<file path="src/rtl/ascon_perm_sched_if.sv">
// Bundle between the permutation scheduler, its two requesters (init and
// finalization) and the shared single-round Ascon core. The slave modport is
// the scheduler's view; the master modport is the surrounding logic's view.
interface ascon_perm_sched_if;
  logic         init_req_i;
  logic [319:0] init_state_i;
  logic         fin_req_i;
  logic [319:0] fin_state_i;
  logic         init_done_o;
  logic         fin_done_o;
  logic [319:0] result_o;
  logic         busy_o;
  logic [319:0] rnd_state_o;
  logic [7:0]   rnd_const_o;
  logic [319:0] rnd_state_i;

  modport slave (
    input  init_req_i, init_state_i, fin_req_i, fin_state_i, rnd_state_i,
    output init_done_o, fin_done_o, result_o, busy_o, rnd_state_o, rnd_const_o
  );

  modport master (
    output init_req_i, init_state_i, fin_req_i, fin_state_i, rnd_state_i,
    input  init_done_o, fin_done_o, result_o, busy_o, rnd_state_o, rnd_const_o
  );
endinterface

</file>
<file path="src/rtl/ascon_perm_sched.sv">
// Ascon permutation scheduler: round-robin arbiter between the init and
// finalization requesters in front of one shared single-round core. The
// granted 320-bit state is iterated NROUNDS times, then a one-cycle done
// pulse goes back to the granted requester.
// Optional build macro ASCON_PERM_ABORT_EN: when defined, dropping the
// granted request during RUN abandons the permutation without a done pulse.
module ascon_perm_sched #(
  parameter int NROUNDS = 12
) (
  input  logic              clk,
  input  logic              rst_n,
  ascon_perm_sched_if.slave bus
);

`ifdef ASCON_PERM_ABORT_EN
  localparam bit ABORT_EN = 1'b1;
`else
  localparam bit ABORT_EN = 1'b0;
`endif

  // Constant index of the first round (p12 starts at 0, p6 at 6).
  localparam logic [3:0] K_START = 4'(12 - NROUNDS);
  localparam logic [3:0] R_LAST  = 4'(NROUNDS - 1);

  typedef enum logic [1:0] {IDLE, RUN, DONE} fsm_e;

  fsm_e         fsm_q;
  logic [319:0] state_q;
  logic [3:0]   round_q;
  logic         gnt_fin_q;
  logic         last_fin_q;
  logic         init_done_q;
  logic         fin_done_q;
  logic         busy_q;

  logic         any_req_d;
  logic         pick_fin_d;
  logic         abort_d;
  logic [3:0]   k_d;
  logic [7:0]   const_d;

  // Arbitration decision, abort detection and round-constant generation.
  always_comb begin
    any_req_d  = bus.init_req_i | bus.fin_req_i;
    // Finalization wins when alone, or on a tie when init was served last.
    pick_fin_d = bus.fin_req_i & (~bus.init_req_i | ~last_fin_q);
    abort_d    = ABORT_EN & ~(gnt_fin_q ? bus.fin_req_i : bus.init_req_i);
    k_d        = K_START + round_q;
    const_d    = (fsm_q == RUN) ? {4'hF - k_d, k_d} : 8'h00;
  end

  // Scheduler FSM with its state register, round counter and registered outputs.
  always_ff @(posedge clk or negedge rst_n) begin
    if (!rst_n) begin
      fsm_q       <= IDLE;
      state_q     <= '0;
      round_q     <= '0;
      gnt_fin_q   <= 1'b0;
      last_fin_q  <= 1'b1;
      init_done_q <= 1'b0;
      fin_done_q  <= 1'b0;
      busy_q      <= 1'b0;
    end else begin
      case (fsm_q)
        IDLE: begin
          if (any_req_d) begin
            fsm_q      <= RUN;
            state_q    <= pick_fin_d ? bus.fin_state_i : bus.init_state_i;
            round_q    <= '0;
            gnt_fin_q  <= pick_fin_d;
            last_fin_q <= pick_fin_d;
            busy_q     <= 1'b1;
          end
        end
        RUN: begin
          if (abort_d) begin
            // Abandoned run: state register keeps its value, no done pulse.
            fsm_q   <= IDLE;
            round_q <= '0;
            busy_q  <= 1'b0;
          end else begin
            state_q <= bus.rnd_state_i;
            round_q <= round_q + 4'd1;
            if (round_q == R_LAST) begin
              fsm_q       <= DONE;
              init_done_q <= ~gnt_fin_q;
              fin_done_q  <= gnt_fin_q;
            end
          end
        end
        DONE: begin
          fsm_q       <= IDLE;
          round_q     <= '0;
          init_done_q <= 1'b0;
          fin_done_q  <= 1'b0;
          busy_q      <= 1'b0;
        end
        default: fsm_q <= IDLE;
      endcase
    end
  end

  assign bus.init_done_o = init_done_q;
  assign bus.fin_done_o  = fin_done_q;
  assign bus.busy_o      = busy_q;
  assign bus.result_o    = state_q;
  assign bus.rnd_state_o = state_q;
  assign bus.rnd_const_o = const_d;

endmodule

</file>
<file path="src/flat_wrapper.sv">
// flat-port wrapper written by rule: the top's interface ports become plain ports
module ascon_perm_sched_flat 
#(
  parameter int NROUNDS = 12
)
  (clk, rst_n, bus_init_req_i, bus_init_state_i, bus_fin_req_i, bus_fin_state_i, bus_rnd_state_i, bus_init_done_o, bus_fin_done_o, bus_result_o, bus_busy_o, bus_rnd_state_o, bus_rnd_const_o);
  ascon_perm_sched_if bus_i ();
  input  logic clk;
  input  logic rst_n;
  input wire logic [$bits(bus_i.init_req_i)-1:0] bus_init_req_i;
  input wire logic [$bits(bus_i.init_state_i)-1:0] bus_init_state_i;
  input wire logic [$bits(bus_i.fin_req_i)-1:0] bus_fin_req_i;
  input wire logic [$bits(bus_i.fin_state_i)-1:0] bus_fin_state_i;
  input wire logic [$bits(bus_i.rnd_state_i)-1:0] bus_rnd_state_i;
  output wire logic [$bits(bus_i.init_done_o)-1:0] bus_init_done_o;
  output wire logic [$bits(bus_i.fin_done_o)-1:0] bus_fin_done_o;
  output wire logic [$bits(bus_i.result_o)-1:0] bus_result_o;
  output wire logic [$bits(bus_i.busy_o)-1:0] bus_busy_o;
  output wire logic [$bits(bus_i.rnd_state_o)-1:0] bus_rnd_state_o;
  output wire logic [$bits(bus_i.rnd_const_o)-1:0] bus_rnd_const_o;
  assign bus_i.init_req_i = bus_init_req_i;
  assign bus_i.init_state_i = bus_init_state_i;
  assign bus_i.fin_req_i = bus_fin_req_i;
  assign bus_i.fin_state_i = bus_fin_state_i;
  assign bus_i.rnd_state_i = bus_rnd_state_i;
  assign bus_init_done_o = bus_i.init_done_o;
  assign bus_fin_done_o = bus_i.fin_done_o;
  assign bus_result_o = bus_i.result_o;
  assign bus_busy_o = bus_i.busy_o;
  assign bus_rnd_state_o = bus_i.rnd_state_o;
  assign bus_rnd_const_o = bus_i.rnd_const_o;
  ascon_perm_sched #(.NROUNDS(NROUNDS)) u_core (.clk(clk), .rst_n(rst_n), .bus(bus_i));
endmodule
</file>
<file path="config.mk">
export PLATFORM = ihp-sg13g2
export DESIGN_NAME = ascon_perm_sched_flat
export DESIGN_NICKNAME = d
export VERILOG_FILES = /design/src/rtl/ascon_perm_sched_if.sv /design/src/rtl/ascon_perm_sched.sv /design/src/flat_wrapper.sv
export SDC_FILE = /design/constraint.sdc
export NUM_CORES = 1
export LEC_CHECK = 0
export BUFFER_PORTS_ARGS = -buffer_cell sg13g2_buf_2
export CAP_MARGIN = 20
export CELL_PAD_IN_SITES_DETAIL_PLACEMENT = 1
export CELL_PAD_IN_SITES_GLOBAL_PLACEMENT = 1
export CORE_AREA = 18 18 528 531
export DETAILED_ROUTE_END_ITERATION = 8
export DIE_AREA = 0 0 546 549
export GPL_ROUTABILITY_DRIVEN = 0
export PLACE_DENSITY_LB_ADDON = 0.12
export SLEW_MARGIN = 20
export SYNTH_ARGS = -nofsm -noshare
export SYNTH_HDL_FRONTEND = slang
export SYNTH_SLANG_ARGS = --single-unit
</file>
<file path="constraint.sdc">
create_clock -name clk -period 1.2 [get_ports clk]
set_input_delay 0.06 -clock clk [delete_from_list [all_inputs] [get_ports clk]]
set_output_delay 0.06 -clock clk [all_outputs]
set_load 0.05 [all_outputs]
</file>
After elaboration in Yosys (flattened, before gate mapping):

Cells that the tools add are included.

* bits in registers: 331
* bits of input ports: 964
* output and inout port bits: 651

* add/subtract/negate cells: 2
* equal/unequal tests: 5
* muxes and demuxes: 15
* bitwise operators: 6
* reductions and logical operators: 11

Operators by type and width (number)
* $mux 320: 2
* $pmux 320 s2: 1
* $pmux 4 s3: 1
* $reduce_and 2->1: 6
* $mux 8: 1
* $pmux 1 s2: 3
* $reduce_bool 2->1: 3
* $add 4x1->4 const B: 1
* $eq 4x4->1 const B: 1
* $mux 2: 2
* $mux 4: 1
* $pmux 2 s2: 1
* $sub 4x4->4 const A: 1
* $mux 1: 3
* $not 1->1: 3
* $reduce_bool 3->1: 1
* $eq 2x1->1 const B: 1
* $eq 2x2->1 const B: 1
* $logic_not 2->1: 1
* $ne 2x1->1 const B: 1
* $ne 2x2->1 const B: 1
* $or 1x1->1: 2
* $and 1x1->1: 1

Longest topological paths before layout:

Gate-level depths: netlist of the first run.

* depth in word-level cells: 6
* gate-level depth with buffers: 9

Worst setup path before layout of the first run:

No wires, ideal clock.

* path type: register to register
* start: register u_core.fsm_q[1]
* end: register u_core.round_q[1]
* arrival: 1009 ps
* data required time: 1073 ps
* path slack: 64 ps
* cell stages (with the launch flop): 7
* buffers on the path: 2
* clock period less this slack: 1136 ps
* cells stage by stage: dfrbpq_1 > buf_8 > nand2b_1 > buf_1 > nor2_1 > o21ai_1 > o21ai_1

* word-level cells in the longest chain between the ends: 3

Ends and longest elaborated chain
* start: declaration: line ascon_perm_sched.sv:27 `fsm_e fsm_q;`
* start signal: assignment: line ascon_perm_sched.sv:55 `fsm_q <= IDLE;`
* start signal: assignment: line ascon_perm_sched.sv:67 `fsm_q <= RUN;`
* start signal: assignment: line ascon_perm_sched.sv:78 `fsm_q <= IDLE;`
* $eq 2x2->1 (tied with other cells): line ascon_perm_sched.sv:64 `case (fsm_q)`
* $reduce_bool 3->1 (no line) or $ne 2x1->1 (tied branches)
* $reduce_and 2->1 (no line)
* end signal: assignment: line ascon_perm_sched.sv:83 `round_q <= round_q + 4'd1;`
* end: declaration: line ascon_perm_sched.sv:29 `logic [3:0] round_q;`

Parallel ways exist; a longest one is shown, timed or not.
A chain may end at the register's enable or synchronous reset.

Final worst setup path of the first run:

* start: register u_core.last_fin_q
* end: register u_core.state_q[283], in the netlist u_core.bus.result_o[283]

* word-level cells in the longest chain between the ends: 6

Ends and longest elaborated chain
* start: declaration: line ascon_perm_sched.sv:31 `logic last_fin_q;`
* start signal: assignment: line ascon_perm_sched.sv:71 `last_fin_q <= pick_fin_d;`
* $not 1->1: line ascon_perm_sched.sv:46 `pick_fin_d = bus.fin_req_i & (~bus.init_req_i | ~last_fin_q);`
* $or 1x1->1: line ascon_perm_sched.sv:46
* $and 1x1->1: line ascon_perm_sched.sv:46
* $mux 320: line ascon_perm_sched.sv:68 `state_q <= pick_fin_d ? bus.fin_state_i : bus.init_state_i;`
* $mux 320: line ascon_perm_sched.sv:66 `if (any_req_d) begin`
* $pmux 320 s2: line ascon_perm_sched.sv:64
* end signal: assignment: line ascon_perm_sched.sv:68
* end signal: assignment: line ascon_perm_sched.sv:82 `state_q <= bus.rnd_state_i;`
* end: declaration: line ascon_perm_sched.sv:28 `logic [319:0] state_q;`

Every way passes these cells. The select of a mux whose other input is x is not followed.

==> results of run 1 <==
==> power by group through the flow <==
stage	sequential [mW]	clock [mW]	combinational (mW)
floorplan	33.3	0	21.9
global placement	27.9	0	47.1
detailed placement	27.9	0	46.9
CTS	27.9	11.3	53.6
global route	28.5	11.7	58.4
finish	27.9	11.2	55.6
==> final cells by class <==
class | count | area (µm²) | area share (%)
clock buffers | 58 | 2630 | 3.40
inverters | 284 | 1550 | 2.00
flip-flops and latches | 331 | 16200 | 21.0
repair buffers | 3194 | 42200 | 54.6
diodes | 1 | 5.44 | 0.00704
multi-input cells | 1370 | 14700 | 19.0
==> cell usage after synthesis (all sizes together) <==
cell	count	area [µm²]
a21oi	46	417
xnor2	1	14.5
o21ai	84	762
inv	284	1550
dfrbpq	331	16200
nor3	283	2580
or2	1	9.07
nand3	1	9.07
a22oi	281	3050
nor2	15	112
nor2b	2	18.1
nand2	4	32.7
nand3b	1	12.7
a221oi	280	4060
nand2b	45	414
and2	284	2580
buf	578	6060
a21o	42	533
==> flip-flops by register name (all words and copies together) (netlist names) <==
name,flops
u_core.bus.busy_o,1
u_core.fsm_q,2
u_core.last_fin_q,1
u_core.bus.init_done_o,1
u_core.round_q,4
u_core.bus.result_o,320
u_core.bus.fin_done_o,1
u_core.gnt_fin_q,1
==> worst min-delay path, delay by kind of cell <==
family | cells | cell delay, ps
buffers and inverters | 1 | 60
and+or+nand+nor | 1 | 80
AOI/OAI and AO/OA | 2 | 170
==> repair_timing <==
item / in CTS / in global routing
setup buffers: 50 / 44
hold endpoints to repair: 322 / 0
setup endpoints to repair: 328 / 330
hold buffers: 868 / 0
resized for setup: 316 / 165
pin swaps: 137 / 199
==> per-stage QoR <==
stage | total power [mW] | std cells | setup WS [ps] | util, % | area [µm²]
after floorplan | 55.2 | 2563 | 63.8 | - | 38400
after global placement | 75.0 | 4221 | -343 | 21.0 | 54700
after detailed placement | 74.8 | 4230 | -537 | 21.0 | 54700
after CTS | 92.7 | 5203 | -98.3 | 29.0 | 75400
after global routing | 98.6 | 5237 | -153 | 29.7 | 77300
final | 94.7 | 5238 | -58.2 | 29.7 | 77300
==> how the worst max path moves through the flow <==
stage | endpoint | slack (ps) | from | cells after the start
detailed placement | u_core.bus.result_o[236]$_DFFE_PN0P_ | -540 | bus_fin_req_i | 9
floorplan | u_core.round_q[1]$_DFFE_PN0P_ | 60 | u_core.fsm_q[1]$_DFFE_PN0P_ | 6
finish | u_core.bus.result_o[283]$_DFFE_PN0P_ | -60 | u_core.last_fin_q$_DFFE_PN1P_ | 11
global route | u_core.bus.result_o[287]$_DFFE_PN0P_ | -150 | u_core.last_fin_q$_DFFE_PN1P_ | 9
CTS | bus_rnd_const_o[4] | -100 | u_core.fsm_q[1]$_DFFE_PN0P_ | 6
global placement | u_core.bus.result_o[257]$_DFFE_PN0P_ | -340 | bus_fin_req_i | 8
==> layer usage <==
metal / up-vias / GRT usage, % / share of wire, %
Metal1: 14500 / - / -
Metal2: 15100 / 22.9 / 45
Metal3: 577 / 20.8 / 52
Metal4: 8 / 0.679 / 2.6
Metal5: - / 0.00564 / 0.019
==> kinds of logic after synthesis <==
| kind of cell | after synthesis |
|---|---|
| AND/OR/NAND/NOR | 636 |
| buffers and inverters | 862 |
| flip-flops | 331 |
| AO/OA/AOI/OAI | 733 |
| XOR/XNOR | 1 |
==> impl_metrics.tcl, run 1 <==
set metrics [dict create \
    synth_comb_area_leader "compound AO/OA/AOI/OAI gates" \
    power_switching_mw 44.3 \
    antenna_found_initial 1 \
    p_int_mw 50.4 \
    p_leak_nw 11900 \
    synth-simple-area-share_pct 15.0 \
    ir_worst_vdd_v 0.0217 \
    p_clk_share_pct 11.8 \
    relSlewSlack_pct 88.3 \
    crit_family "buffers and inverters" \
    rows 135 \
    hold_ws_ps 90.1 \
    taps 0 \
    grt_pass1_vias 34000 \
    violations "negative setup slack" \
    fmax_mhz 795 \
    setup_ws_ps -58.2 \
    nets 6196 \
    slowest_stage "dfrbpq_1" \
    cts_root_buffer "buf_16" \
    status "finished with violations" \
    hold_depth 4 \
    core_um2 260000 \
    drtIter0Drc 1625 \
    final_cell_mix "1748 x buf_2, 868 x dlygate4sd3_1, 329 x dfrbpq_1" \
    crit_top_cell "buf_16" \
    finalClockSkew_ps 8.94 \
    crit_path_end_kind "flip-flop" \
    routed_wl_mm 268 \
    slew_viol_final 0 \
    worstPathRequired_ps 1390 \
    die_h_um 549 \
    wl_metal3_mm 141 \
    cap_violations 0 \
    fin_setup_tns_ps -481 \
    via_count 30200 \
    holdPathEnd "u_core.bus.result_o[202]$_DFFE_PN0P_" \
    netlist_area_um2 38400 \
    syn2layout_area_growth_pct 101 \
    start_util_pct 14.8 \
    path_class "reg2reg" \
    hpwlAfterDp_mm 228 \
    r2r_cells 11 \
    synth_seq_cells 331 \
    drc 0 \
    via_per_inst 5.76 \
    cp-start-kind "flip-flop" \
    setup_viol 32 \
    hold_start "bus_fin_state_i[202]" \
    synthXorXnorAreaFrac_pct 0.0378 \
    die_w_um 546 \
    p_per_area_nw_per_um2 1220 \
    synth-compound-area-share_pct 23.0 \
    hold_path.class "in2reg" \
    p_comb_share_pct 58.8 \
    ys_types 27 \
    synth_mux_area_share_pct 0 \
    synth.avg_cell_area_um2 15.0 \
    worst-r2r-setup-slack_ps -60 \
    grt_pass1_wl_mm 350 \
    synth_sequential_area_ratio_pct 42.2 \
    rsz0062_at_grt "yes" \
    synth_fp_nets 3527 \
    cts_sinks 331 \
    hold_violations 0 \
    crit_chain "nand2b_2 -> buf_1 -> buf_8 -> buf_16 -> buf_16 -> buf_16 -> buf_16 -> buf_1 -> a21o_1 -> o21ai_1 -> a21oi_1" \
    crit_buf_inv 7 \
    seqPwrFrac_pct 29.4 \
    die_area_um2 300000 \
    grtUsageTotal_pct 11.1 \
    rr_endpoint "u_core.bus.result_o[283]$_DFFE_PN0P_" \
    drive_gt1_share_pct 41.8 \
    arrival_ps 1450 \
    finalCritPeriodShare_pct 105 \
    drv_fanout 0 \
    ys_warn_count 1 \
    io-pin-count 1615 \
    slowest_delay_ps 170 \
    n_fill_cell 18800 \
    cts_max_level 3 \
    routedWlPerCell_um 51.2 \
    drt_first_pass_iters 4 \
    syn-instance-count 2563 \
    io_buffers 1614 \
    cts_buffers 51 \
    cts_buffer_depth 3 \
    wl_metal2_mm 121 \
    worstReg2RegStart "u_core.last_fin_q$_DFFE_PN1P_" \
    layout_min_cycle_time_ps 1260 \
    wl_metal4_mm 7.00 \
    cp_max_fo 8 \
    insertion_delay_ps 320 \
    p_sw_share_pct 46.8 \
    path_clk_slew_ps 30 \
    tightest_slew_ps 294 \
    cts_tree "done" \
    grt_max_degree 9 \
    antenna_left 0 \
    final_common_cell "buf_2" \
    gr-total-overflow 0 \
]
(Power assumes the default switching activity.)
==> run 2, diff against run 1 <==
--- a/config.mk
+++ b/config.mk
@@ -7,7 +7,7 @@
 export LEC_CHECK = 0
 export BUFFER_PORTS_ARGS = -buffer_cell sg13g2_buf_2
 export CAP_MARGIN = 20
-export CELL_PAD_IN_SITES_DETAIL_PLACEMENT = 1
+export CELL_PAD_IN_SITES_DETAIL_PLACEMENT = 0
 export CELL_PAD_IN_SITES_GLOBAL_PLACEMENT = 1
 export CORE_AREA = 18 18 528 531
 export DETAILED_ROUTE_END_ITERATION = 8
==> run 2 against run 1 <==
Net effect:
- clock skew rose by 2.4 ps
- fmax shrank 0.35%
- the run still ends with negative setup slack unresolved
- clock power about the same
- setup slack lost 4.4 ps
- combinational power is 2% lower
- flip-flop and latch count did not move
- register-to-register slack better by 30 ps
- count of clock-buffer cells in the layout did not move
==> impl_metrics.tcl, run 2 (same netlist as run 1, synthesis figures left out) <==
set metrics [dict create \
    fmax_mhz 792 \
    crit_top_cell "buf_16" \
    n_fill_cell 17600 \
    rsz0062_at_grt "yes" \
    largest_reg_flops 320 \
    power_switching_mw 43.8 \
    cts_max_level 3 \
    p_comb_share_pct 58.4 \
    p_leak_nw 12300 \
    cts_root_buffer "buf_16" \
    slowest_stage "dlygate4sd3_1" \
    drv_fanout 0 \
    hold_start "bus_fin_state_i[216]" \
    hold_path.class "in2reg" \
    rows 135 \
    final_cell_mix "1740 x buf_2, 868 x dlygate4sd3_1, 329 x dfrbpq_1" \
    setup_viol 72 \
    arrival_ps 1450 \
    die_h_um 549 \
    total_power_mw 93.6 \
    r2r_cells 9 \
    worstReg2RegStart "u_core.last_fin_q$_DFFE_PN1P_" \
    hold_violations 0 \
    routed_wl_mm 262 \
    cap_violations 0 \
    cts_tree "done" \
    rr_endpoint "u_core.bus.result_o[164]$_DFFE_PN0P_" \
    antenna_found_initial 2 \
    hold_ws_ps 81.9 \
    io_buffers 1614 \
    io-pin-count 1615 \
    grt_pass1_wl_mm 341 \
    finalCritPeriodShare_pct 105 \
    final_common_cell "buf_2" \
    grt_max_degree 9 \
    setup_ws_ps -62.6 \
    syn2layout_area_growth_pct 99.7 \
    worstPathRequired_ps 1390 \
    drc 0 \
    nets 6179 \
    place_ws_ps -550 \
    fin_setup_tns_ps -1490 \
    ir_worst_vdd_v 0.0248 \
    wl_metal2_mm 115 \
    relSlewSlack_pct 87.4 \
    cts_sinks 331 \
    insertion_delay_ps 330 \
    p_sw_share_pct 46.8 \
    path_clk_slew_ps 30 \
    hold_depth 4 \
    drive_gt1_share_pct 41.5 \
    drt_first_pass_iters 5 \
    status "finished with violations" \
    wl_metal3_mm 138 \
    cts_buffer_depth 3 \
    cp_max_fo 8 \
    hpwlAfterDp_mm 226 \
    crit_chain "dlygate4sd3_1 -> nor3_2 -> or2_2 -> buf_8 -> nor2_2 -> buf_8 -> buf_16 -> buf_16 -> buf_16 -> buf_2 -> a21oi_1" \
    routedWlPerCell_um 50.2 \
    taps 0 \
    crit_path_end_kind "flip-flop" \
    cp-start-kind "primary input" \
    layout_min_cycle_time_ps 1260 \
    die_area_um2 300000 \
    worst-r2r-setup-slack_ps -30 \
    path_class "in2reg" \
    p_clk_share_pct 11.9 \
    p_int_mw 49.8 \
    core_um2 260000 \
    slowest_delay_ps 450 \
    finalClockSkew_ps 11.3 \
    start_util_pct 14.8 \
    holdPathEnd "u_core.bus.result_o[216]$_DFFE_PN0P_" \
    tightest_slew_ps 316 \
    crit_buf_inv 7 \
    via_count 29800 \
    violations "negative setup slack" \
    slew_viol_final 0 \
    crit_family "buffers and inverters" \
    seqPwrFrac_pct 29.7 \
    drtIter0Drc 1820 \
    die_w_um 546 \
    grtUsageTotal_pct 10.8 \
    antenna_left 0 \
    grt_pass1_vias 33300 \
    wl_metal4_mm 8.23 \
    via_per_inst 5.70 \
    p_per_area_nw_per_um2 1220 \
    gr-total-overflow 0 \
    cts_buffers 51 \
]
-- run 2: changes by cell type in the layout (fill, tap and decap cells not counted), sizes merged --
cell | previous run | this run
buf | 2384 | 2367
-- run 2: per-stage QoR --
step / instance area, µm² / utilization [%] / cells
after floorplan: 38400 / - / 2563
after global placement: 54700 / 21.0 / 4221
after detailed placement: 54700 / 21.0 / 4230
after CTS: 74900 / 28.8 / 5206
after global routing: 76800 / 29.5 / 5221
final: 76800 / 29.5 / 5221
-- run 2: repair_timing --
action,4_1_cts,5_1_grt
pin swaps,166,171
endpoints found under the setup margin,326,322
endpoints found under the hold margin,322,0
setup buffers,54,33
resized for setup,272,174
cloned,0,0
hold buffers,868,0
-- run 2: routing by layer --
metal	GRT usage, %	part of all wire, %	vias up
Metal5	0	0.014	-
Metal4	0.900	3.1	11
Metal3	20.5	53	635
Metal2	21.9	44	14700
Metal1	-	-	14400
-- run 2: how the worst max path moves through the flow --
stage / startpoint / endpoint / slack (ps) / cells past startpoint
floorplan: u_core.fsm_q[1]$_DFFE_PN0P_ / u_core.round_q[1]$_DFFE_PN0P_ / 60 / 6
global placement: bus_fin_req_i / u_core.bus.result_o[257]$_DFFE_PN0P_ / -340 / 8
detailed placement: bus_fin_req_i / u_core.bus.result_o[236]$_DFFE_PN0P_ / -550 / 9
CTS: u_core.fsm_q[1]$_DFFE_PN0P_ / bus_rnd_const_o[4] / -110 / 6
global route: u_core.fsm_q[1]$_DFFE_PN0P_ / u_core.bus.result_o[132]$_DFFE_PN0P_ / -140 / 9
finish: bus_init_req_i / u_core.bus.result_o[319]$_DFFE_PN0P_ / -60 / 11
-- run 2: worst reg2reg max path, delay by kind of cell (launching register included) --
family / cells / stage delay (ps)
flip-flops: 1 / 170
AND/OR/NAND/NOR: 2 / 210
AO/OA/AOI/OAI: 2 / 260
buffers and inverters: 5 / 460
-- run 2: area by class of cell --
| class | instances | area (µm²) | share of cell area [%] |
|---|---|---|---|
| Antenna cell | 1 | 5.44 | 0.00709 |
| Clock buffer | 58 | 2630 | 3.43 |
| Inverter | 284 | 1550 | 2.02 |
| Multi-Input combinational cell | 1370 | 14700 | 19.2 |
| Sequential cell | 331 | 16200 | 21.1 |
| Timing Repair Buffer | 3177 | 41700 | 54.3 |
-- run 2: power groups by stage --
stage	registers [mW]	clock network, mW	logic, mW
detailed placement	27.9	0	46.8
global placement	27.9	0	47.1
finish	27.8	11.1	54.6
CTS	27.9	11.3	52.4
floorplan	33.3	0	21.9
global route	28.5	11.7	57.5
==> run 3, diff against run 2 <==
==> constraint.sdc (replaced) <==
create_clock -name clk -period 1.2 [get_ports clk]
set_input_delay 0.06 -clock clk [delete_from_list [all_inputs] [get_ports clk]]
set_output_delay 0.06 -clock clk [all_outputs]
set_load 0.02 [all_outputs]
==> run 3 against run 2 <==
Net effect:
- the run still ends with negative setup slack unresolved
- clock power about the same
- sequential power is essentially flat
- largest cell class unchanged
- critical endpoint is now u_core.bus.result_o[281]$_DFFE_PN0P_
- first-iteration DRC count fell by 2.7%
==> impl_metrics.tcl, run 3 (same netlist as run 1, synthesis figures left out) <==
set metrics [dict create \
    drive_gt1_share_pct 42.0 \
    status "finished with violations" \
    cts_tree "done" \
    rows 135 \
    wl_metal2_mm 114 \
    cp-start-kind "primary input" \
    p_per_area_nw_per_um2 1070 \
    hold_path.class "in2reg" \
    top_layer_used "Metal5" \
    relSlewSlack_pct 88.7 \
    drtIter0Drc 1770 \
    die_area_um2 300000 \
    antenna_left 0 \
    finalCritPeriodShare_pct 106 \
    grtUsageTotal_pct 10.7 \
    rsz0062_at_grt "yes" \
    total_power_mw 80.9 \
    hpwlAfterDp_mm 226 \
    crit_buf_inv 6 \
    io_buffers 1614 \
    taps 0 \
    wl_metal3_mm 139 \
    cts_sinks 331 \
    start_util_pct 14.8 \
    worstPathRequired_ps 1380 \
    die_w_um 546 \
    insertion_delay_ps 320 \
    tightest_slew_ps 283 \
    slew_viol_final 0 \
    core_um2 260000 \
    fmax_mhz 784 \
    drc 0 \
    place_ws_ps -369 \
    grt_pass1_vias 32800 \
    nets 6127 \
    via_count 29500 \
    routedWlPerCell_um 50.7 \
    grt_max_degree 9 \
    finalClockSkew_ps 7.58 \
    cts_max_level 3 \
    antenna_found_initial 3 \
    setup_viol 98 \
    io-pin-count 1615 \
    grt_pass1_wl_mm 338 \
    crit_path_end_kind "flip-flop" \
    cts_buffer_depth 3 \
    die_h_um 549 \
    final_common_cell "buf_2" \
    cts_root_buffer "buf_16" \
    slowest_delay_ps 390 \
    path_clk_slew_ps 30 \
    crit_chain "dlygate4sd3_1 -> buf_2 -> nand2b_2 -> nand2_2 -> buf_16 -> buf_16 -> buf_16 -> buf_16 -> o21ai_1 -> a21oi_1" \
    arrival_ps 1460 \
    cp_max_fo 8 \
    via_per_inst 5.71 \
    violations "negative setup slack" \
    setup_ws_ps -75.2 \
    cts_buffers 51 \
    routed_wl_mm 262 \
    gr-total-overflow 0 \
    final_cell_mix "1758 x buf_2, 858 x dlygate4sd3_1, 329 x dfrbpq_1" \
    slowest_stage "dlygate4sd3_1" \
    drv_fanout 0 \
    crit_top_cell "buf_16" \
    path_class "in2reg" \
    drt_first_pass_iters 4 \
    syn2layout_area_growth_pct 96.6 \
    layout_min_cycle_time_ps 1280 \
    hold_violations 0 \
    crit_family "buffers and inverters" \
    cap_violations 0 \
    p_leak_nw 12300 \
    ir_worst_vdd_v 0.0162 \
    wl_metal4_mm 8.93 \
    largest_reg_flops 320 \
]
## run 3: worst min-delay path: cells and delay by family
family                 cells  cell delay (ps)
AO/OA/AOI/OAI              2              250
buffers and inverters      1               60
## run 3: per-layer routing
metal / track usage [%] / up-vias
Metal2: 21.3 / 14500
Metal5: 0 / -
Metal4: 1.02 / 20
Metal3: 20.6 / 623
Metal1: - / 14300
## run 3: path summary, 6_finish.rpt
check | from | to | slack (ps) | depth (start not counted)
worst min-delay path | bus_init_state_i[273] | u_core.bus.result_o[273]$_DFFE_PN0P_ | 90 | 3
worst max-delay path | bus_init_req_i | u_core.bus.result_o[281]$_DFFE_PN0P_ | -80 | 10
worst max register to register | u_core.last_fin_q$_DFFE_PN1P_ | u_core.bus.result_o[281]$_DFFE_PN0P_ | -50 | 8
min in group asynchronous | rst_n | u_core.bus.result_o[247]$_DFFE_PN0P_ | 160 | 3
worst min register to register | u_core.bus.init_done_o$_DFFE_PN0P_ | u_core.bus.init_done_o$_DFFE_PN0P_ | 300 | 2
max in group asynchronous | rst_n | u_core.bus.result_o[199]$_DFFE_PN0P_ | 460 | 5
## run 3: cell type report
cell class	instances	area [µm²]
multi-input combinational	1370	14800
fill	17700	185000
clock buffer	58	2630
timing repair buffer	3125	40400
antenna	1	5.44
inverter	284	1550
sequential	331	16200
## run 3: what timing repair did
item / in CTS / in global routing
gates resized for setup: 237 / 192
hold buffers: 856 / 2
endpoints found under the hold margin: 322 / 2
endpoints found under the setup margin: 329 / 328
pin swaps: 131 / 215
setup buffers: 29 / 43
## run 3: stage by stage
stage          TNS (ps)  util [%]  cell area, µm²  std cells  hold slack (ps)
6_report          -2050      29.1           75600       5169             94.5
4_1_cts           -9120      28.2           73300       5133            -3.02
2_1_floorplan         0         -           38400       2563              157
3_3_place_gp     -53510      20.8           54000       4181              261
3_5_place_dp     -57600      20.8           54100       4192              263
5_1_grt          -28040      29.1           75600       5169             1.53
## run 3: report_power, final
part,internal [mW],switching [mW],total [mW]
Clock,7.03,4.11,11.1
Combinational,19.4,22.5,42.0
Sequential,22.5,5.32,27.8
